File: config.mk
export PLATFORM = asap7
export DESIGN_NAME = alu_operand_fetch
export DESIGN_NICKNAME = d
export VERILOG_FILES = /design/src/rtl/alu_operand_fetch.sv
export SDC_FILE = /design/constraint.sdc
export NUM_CORES = 1
export LEC_CHECK = 0
export BUFFER_PORTS_ARGS = -buffer_cell BUFx2_ASAP7_75t_R
export CELL_PAD_IN_SITES_DETAIL_PLACEMENT = 1
export CELL_PAD_IN_SITES_GLOBAL_PLACEMENT = 2
export CORE_MARGIN = 1
export CORE_UTILIZATION = 42
export CORNER = TC
export DETAILED_ROUTE_END_ITERATION = 12
export PLACE_DENSITY_LB_ADDON = 0.1
export SLEW_MARGIN = 20
export SYNTH_ARGS = -nofsm -noshare
export SYNTH_HDL_FRONTEND = slang
export SYNTH_SLANG_ARGS = --single-unit
File: constraint.sdc
# times in ps, capacitances in fF
create_clock -name clk -period 730 [get_ports clk]
set_input_delay 109.5 -clock clk [delete_from_list [all_inputs] [get_ports clk]]
set_output_delay 109.5 -clock clk [all_outputs]
set_load 2 [all_outputs]
File: src/rtl/alu_operand_fetch.sv
// Operand-fetch stage ahead of the ALU: register file with write bypass, B-path shifter,
// asel/bsel source selects, and a single valid/ready output register slice.
module alu_operand_fetch #(
  parameter int DATA_W = 16,
  parameter int NREGS  = 8,
  parameter int ADDR_W = 3
) (
  input  logic              clk,
  input  logic              reset,
  input  logic              in_valid,
  output logic              in_ready,
  input  logic [ADDR_W-1:0] rn,
  input  logic [ADDR_W-1:0] rm,
  input  logic [1:0]        shift,
  input  logic              asel,
  input  logic              bsel,
  input  logic [DATA_W-1:0] sximm,
  input  logic [1:0]        alu_op_in,
  input  logic              wr_en,
  input  logic [ADDR_W-1:0] wr_addr,
  input  logic [DATA_W-1:0] wr_data,
  output logic              out_valid,
  input  logic              out_ready,
  output logic [DATA_W-1:0] Ain,
  output logic [DATA_W-1:0] Bin,
  output logic [1:0]        ALUop
);

  localparam logic [1:0] SH_NONE = 2'b00;
  localparam logic [1:0] SH_LSL  = 2'b01;
  localparam logic [1:0] SH_LSR  = 2'b10;
  localparam logic [1:0] SH_ASR  = 2'b11;

  logic signed [DATA_W-1:0] regs [NREGS];
  logic signed [DATA_W-1:0] rd_n, rd_m;
  logic signed [DATA_W-1:0] a_nxt, b_nxt;
  logic signed [DATA_W-1:0] a_p0, b_p0;
  logic        [1:0]        op_p0;
  logic                     vld_p0;
  logic                     accept;

  // One-bit shifts keep DATA_W; the shifted-out bit is discarded.
  function automatic logic signed [DATA_W-1:0] bshift(
    input logic signed [DATA_W-1:0] v,
    input logic        [1:0]        sh
  );
    case (sh)
      SH_NONE: bshift = v;
      SH_LSL:  bshift = v <<< 1;
      SH_LSR:  bshift = $signed({1'b0, v[DATA_W-1:1]});
      SH_ASR:  bshift = v >>> 1;
      default: bshift = v;
    endcase
  endfunction

  // Slice accepts whenever it is empty or being drained; held low while in reset.
  assign in_ready = ~reset & (~vld_p0 | out_ready);
  assign accept   = in_valid & in_ready;

  always_comb begin
    rd_n  = (wr_en && (wr_addr == rn)) ? $signed(wr_data) : regs[rn];
    rd_m  = (wr_en && (wr_addr == rm)) ? $signed(wr_data) : regs[rm];
    a_nxt = asel ? '0 : rd_n;
    b_nxt = bsel ? $signed(sximm) : bshift(rd_m, shift);
  end

  // Stage p0: operands captured at accept; register file written independently
  always_ff @(posedge clk) begin
    if (reset) begin
      vld_p0 <= 1'b0;
      a_p0   <= '0;
      b_p0   <= '0;
      op_p0  <= '0;
      for (int i = 0; i < NREGS; i++) regs[i] <= '0;
    end else begin
      if (wr_en) regs[wr_addr] <= $signed(wr_data);
      if (accept) begin
        vld_p0 <= 1'b1;
        a_p0   <= a_nxt;
        b_p0   <= b_nxt;
        op_p0  <= alu_op_in;
      end else if (out_ready) begin
        vld_p0 <= 1'b0;
      end
    end
  end

  assign out_valid = vld_p0;
  assign Ain       = $unsigned(a_p0);
  assign Bin       = $unsigned(b_p0);
  assign ALUop     = op_p0;

endmodule

# Word-level counts from Yosys, hierarchy flattened
# Memories as Yosys holds them, arrays and structs flattened.
# Cells that the tools add are included.
# W data, S select, Z words.
[word_totals]
register_bits = 35
mem_bits_rw = 128
memories = 1
input_bits = 52
[memory_table]
columns = ["memory", "words", "word_bits", "rd", "rd_ports_with_merged_regs", "wr", "line", "text"]
rows = [
  ["regs", 8, 16, 2, 0, 8, "34", "logic signed [DATA_W-1:0] regs [NREGS];"],
]
[op_classes]
mux = 15
bitwise = 5
n_eq_ne = 5
reduce_logical = 5
[ops]
columns = ["cell", "n"]
rows = [
  ["$mux W16", 5],
  ["$pmux W16 S4", 1],
  ["$reduce_or A16 Y1", 1],
  ["$mux W1", 8],
  ["$eq A3 B3 Y1", 2],
  ["$eq A2 B2 Y1 const B", 2],
  ["$mux W3", 1],
  ["$and A1 B1 Y1", 2],
  ["$eq A2 B1 Y1 const B", 1],
  ["$logic_and A1 B1 Y1", 2],
  ["$logic_not A2 Y1", 1],
  ["$not A1 Y1", 2],
  ["$reduce_bool A2 Y1", 1],
  ["$or A1 B1 Y1", 1],
]

# Longest topological paths before layout
[logic_depth]
ltp_word = 5
depth_mapped = 8
mapped_depth_nobuf = 6

# Least setup slack after synthesis
# No wires, ideal clock.
[synth_path]
kind = "input -> register"
startpoint = "input rm[0]"
endpoint = "register b_p0[11] (netlist: Bin[11])"
path_stages = 8
slack_ps = 398.8
arrival_time_ps = 311.0
t_required_ps = 709.9
path_cell_list = "BUFx4f BUFx3 AND2x2 AO21x1 AO22x1 OR4x1 AOI22x1 OA211x2"
[synth_via]
elab_chain_len = 5
elab_cells_between_ends = 6
[synth_lines]
columns = ["item", "line", "text"]
rows = [
  ["from (decl)", "13", "input logic [ADDR_W-1:0] rm,"],
  ["parallel branches: the longest is 2 deep, another holds $mem_v2 Z8 W16", "--", ""],
  ["$mux W16 (*)", "62", "rd_m = (wr_en && (wr_addr == rm)) ? $signed(wr_data) : regs[rm];"],
  ["$pmux W16 S4 (*)", "47", "case (sh)"],
  ["$mux W16 (*)", "64", "b_nxt = bsel ? $signed(sximm) : bshift(rd_m, shift);"],
  ["to (signal assigned)", "80", "b_p0 <= b_nxt;"],
  ["to (decl)", "37", "logic signed [DATA_W-1:0] a_p0, b_p0;"],
]
# Mark *: on every way between the ends.
# A chain may end at the register's enable or synchronous reset.

# Worst setup path in the final report
[layout_path]
startpoint = "input rn[1]"
endpoint = "register a_p0[14] (netlist: Ain[14])"
[layout_via]
elab_chain_len = 4
elab_cells_between_ends = 5
[layout_lines]
columns = ["item", "line", "text"]
rows = [
  ["from (decl)", "12", "input logic [ADDR_W-1:0] rn,"],
  ["parallel branches: the longest is 2 deep, another holds $mem_v2 Z8 W16", "--", ""],
  ["$mux W16 (*)", "61", "rd_n = (wr_en && (wr_addr == rn)) ? $signed(wr_data) : regs[rn];"],
  ["$mux W16 (*)", "63", "a_nxt = asel ? '0 : rd_n;"],
  ["to (signal assigned)", "79", "a_p0 <= a_nxt;"],
  ["to (decl)", "37", ""],
]
# Marked as above.

==> results.sh <==
export IMPL_status="finished clean"
export IMPL_finalPower_uw=692
export IMPL_power_switching_uw=182
export IMPL_boundaryPins=88
export IMPL_synthCells=1320
export IMPL_final_cell_count_no_fill=1470
export IMPL_netlist_top_cells_area="DFFHQNx1 31%, AO21x1 11%, OR3x1 7.6%"
export IMPL_initial_core_util_pct=42.3
export IMPL_yosys_warnings=1
export IMPL_fin_crit_sh_pct=56.4
export IMPL_first_iter_violations=302
export IMPL_powerDensity_nw_per_um2=4310
export IMPL_drt_pass1_iter_count=4
export IMPL_holdWs_ps=41.8
export IMPL_cts_setup_buffers=0
export IMPL_area_delta_synth_final_pct=5.80
export IMPL_rows=70
export IMPL_hold_viol=0
export IMPL_ant_nets=0
export IMPL_required_ps=807
export IMPL_route_layer_m2_wl_um=1920
export IMPL_numCtsBuffers=17
export IMPL_min_path_type="in -> reg"
export IMPL_finalWirelength_um=4320
export IMPL_cts_root_buf="BUFx4"
export IMPL_fmax_mhz=2430
export IMPL_yosysTopAreaCellShare_pct=31.3
export IMPL_setup_worst_path_start_class="input port"
export IMPL_tns_ps=0
export IMPL_path_class="in -> reg"
export IMPL_gr_usage_all_layers_pct=11.9
export IMPL_m3_length_um=2000
export IMPL_dpl_cell_count=1435
export IMPL_cts_tree="built"
export IMPL_rsz0062_at_grt="no"
export IMPL_grt_pass1_vias=10800
export IMPL_slew_violations=0
export IMPL_ff_latch_area_um2=47.5
export IMPL_clk_pin_slew_ps=16
export IMPL_clkPwrFrac_pct=39.9
export IMPL_topRoutingLayerUsed="M5"
export IMPL_fillers=2424
export IMPL_grt_max_degree=67
export IMPL_cp_max_fo=66
export IMPL_ys_seq_area_share_pct=31.3
export IMPL_grt_pass1_wl_um=6340
export IMPL_dp_hpwl_um=2830
export IMPL_cts_sinks=163
export IMPL_fin_area_um2=160
export IMPL_clkLatencyLatePin_ps=90
export IMPL_antenna_cells=0
export IMPL_vias=11800
export IMPL_r2r_slack_ps=362
export IMPL_place_congestion=0.575
export IMPL_die_w_um=21
export IMPL_worst_slew_pin_slew_ps=232
export IMPL_end_kind="flip-flop"
export IMPL_p_leak_nw=147
export IMPL_drv_cap=0
export IMPL_fin_skew_ps=6.29
export IMPL_wl_per_cell_um=2.94
export IMPL_die_y_um=21
export IMPL_synth_distinct_cells=35
export IMPL_drive_gt1_share_pct=32.0
export IMPL_slew_headroom_pct=27.4
export IMPL_netSwitchingFraction_pct=26.4
export IMPL_htreeDepth=4
export IMPL_avgSynthCellArea_um2=0.115
export IMPL_p_seq_share_pct=41.0
export IMPL_dr_wl_m4_um=355
export IMPL_clockBufferDepth=2
export IMPL_ctsHoldBuffers=0
export IMPL_fin_crit_ps=412
export IMPL_syn_nets=1372
export IMPL_ys_ff_latch=163
export IMPL_dpl_cell_area_um2=153
export IMPL_intPower_uw=509
export IMPL_arrival_ps=489
export IMPL_die_area_um2=441
export IMPL_multi_input_area_um2=85.5
export IMPL_irDropWorstVdd_uv=1830
export IMPL_overflow=0
export IMPL_syn_area_um2=152
export IMPL_layout_nets=1370
export IMPL_setup_viol=0
export IMPL_drcViolationCount=0
export IMPL_vias_per_cell=8.05
export IMPL_coreArea_um2=358
export IMPL_cts_resized=0
export IMPL_synth_top_area_cell="DFFHQNx1"
export IMPL_power_frac_comb_pct=19.1
export IMPL_port_buffers=87
registers in the layout, indices dropped and copies added, names as in the netlist:
| signal | count |
|---|---|
| Ain | 16 |
| Bin | 16 |
| regs | 128 |
| out_valid | 1 |
| ALUop | 2 |
layout by cell type (no fill, tap or decap), types with 2 or more instances in the layout:
master / Yosys / routed
AOI211x1: 2 / 2
NAND2x1: 69 / 69
BUFx4f: 7 / 4
BUFx3: 12 / 15
BUFx2: 105 / 87
AOI21x1: 3 / 3
BUFx10: 0 / 17
AND2x2: 84 / 84
AO22x1: 45 / 45
OR4x1: 16 / 16
BUFx6f: 3 / 5
XNOR2x1: 2 / 2
AO221x1: 15 / 15
AND3x1: 9 / 9
INVx3: 0 / 3
BUFx24: 0 / 4
OA211x2: 95 / 95
AO21x1: 190 / 190
AOI22x1: 13 / 13
OAI21x1: 49 / 49
INVx1: 191 / 190
INVx2: 1 / 2
DFFHQNx1: 163 / 163
OA31x2: 13 / 13
BUFx12f: 1 / 2
XOR2x2: 2 / 2
XNOR2x2: 3 / 3
OA21x2: 82 / 82
OR3x1: 131 / 131
NOR2x1: 6 / 6
cell usage after synthesis:
library cell	n
BUFx4f	7
INVx2	1
AO21x1	190
OA31x2	13
NOR2x1	6
OAI21x1	49
AO221x1	15
BUFx12f	1
AO22x1	45
AND3x1	9
AND4x2	1
XNOR2x2	3
DFFHQNx1	163
AOI211x1	2
BUFx2	105
NAND2x1	69
AOI21x1	3
OA21x2	82
BUFx3	12
NOR3x1	1
XOR2x2	2
AND5x1	1
INVx1	191
AND2x2	84
BUFx6f	3
AO31x2	1
OR2x2	1
OR4x1	16
AOI22x1	13
NOR2x2	1
AO222x2	1
XNOR2x1	2
OA211x2	95
OR2x6	1
OR3x1	131
cell type report:
class / count / share of cell area (%)
clock buffers: 28 / 3.70
clock inverters: 3 / 0.136
inverters: 192 / 5.25
flip-flops and latches: 163 / 29.6
multi-input cells: 837 / 53.3
repair buffers: 107 / 5.46
well taps: 140 / 2.54
power groups by stage:
stage | logic (mW) | registers, mW | clock network (mW)
floorplan | 0.110 | 0.292 | 0
global placement | 0.130 | 0.293 | 0
detailed placement | 0.131 | 0.293 | 0
CTS | 0.131 | 0.284 | 0.278
global route | 0.139 | 0.284 | 0.285
finish | 0.132 | 0.284 | 0.276
through the flow:
step	util, %	setup WS, ps
floorplan	-	399
global placement	42.8	267
detailed placement	42.8	265
CTS	44.6	352
global route	44.8	322
finish	44.8	318
kinds of logic after synthesis:
kind of cell / synth area share (%)
flip-flops: 31.3
AND/OR/NAND/NOR: 18.9
buffers and inverters: 12.3
AO/OA/AOI/OAI: 36.8
XOR/XNOR: 0.760
critical path, cell delays in order:
cell	delay [ps]
BUFx3	75
BUFx6f	65
NAND2x1	17
OA211x2	40
OR3x1	33
AO21x1	22
OA211x2	35
OA21x2	24
path summary, 6_finish.rpt:
kind | start | to | cells after the start
max | rn[1] | Ain[14] | 8
min | alu_op_in[1] | ALUop[1] | 2
max reg2reg | out_valid | Ain[10] | 7
min reg2reg | regs[0][6] | regs[0][6] | 2
layer usage:
metal  up-vias  GRT usage [%]
M7           -              0
M6           0              0
M5           0           1.52
M4          42           3.11
M3         558           22.9
M2        6708           30.3
M1        4531              -
(Power assumes the default switching activity.)
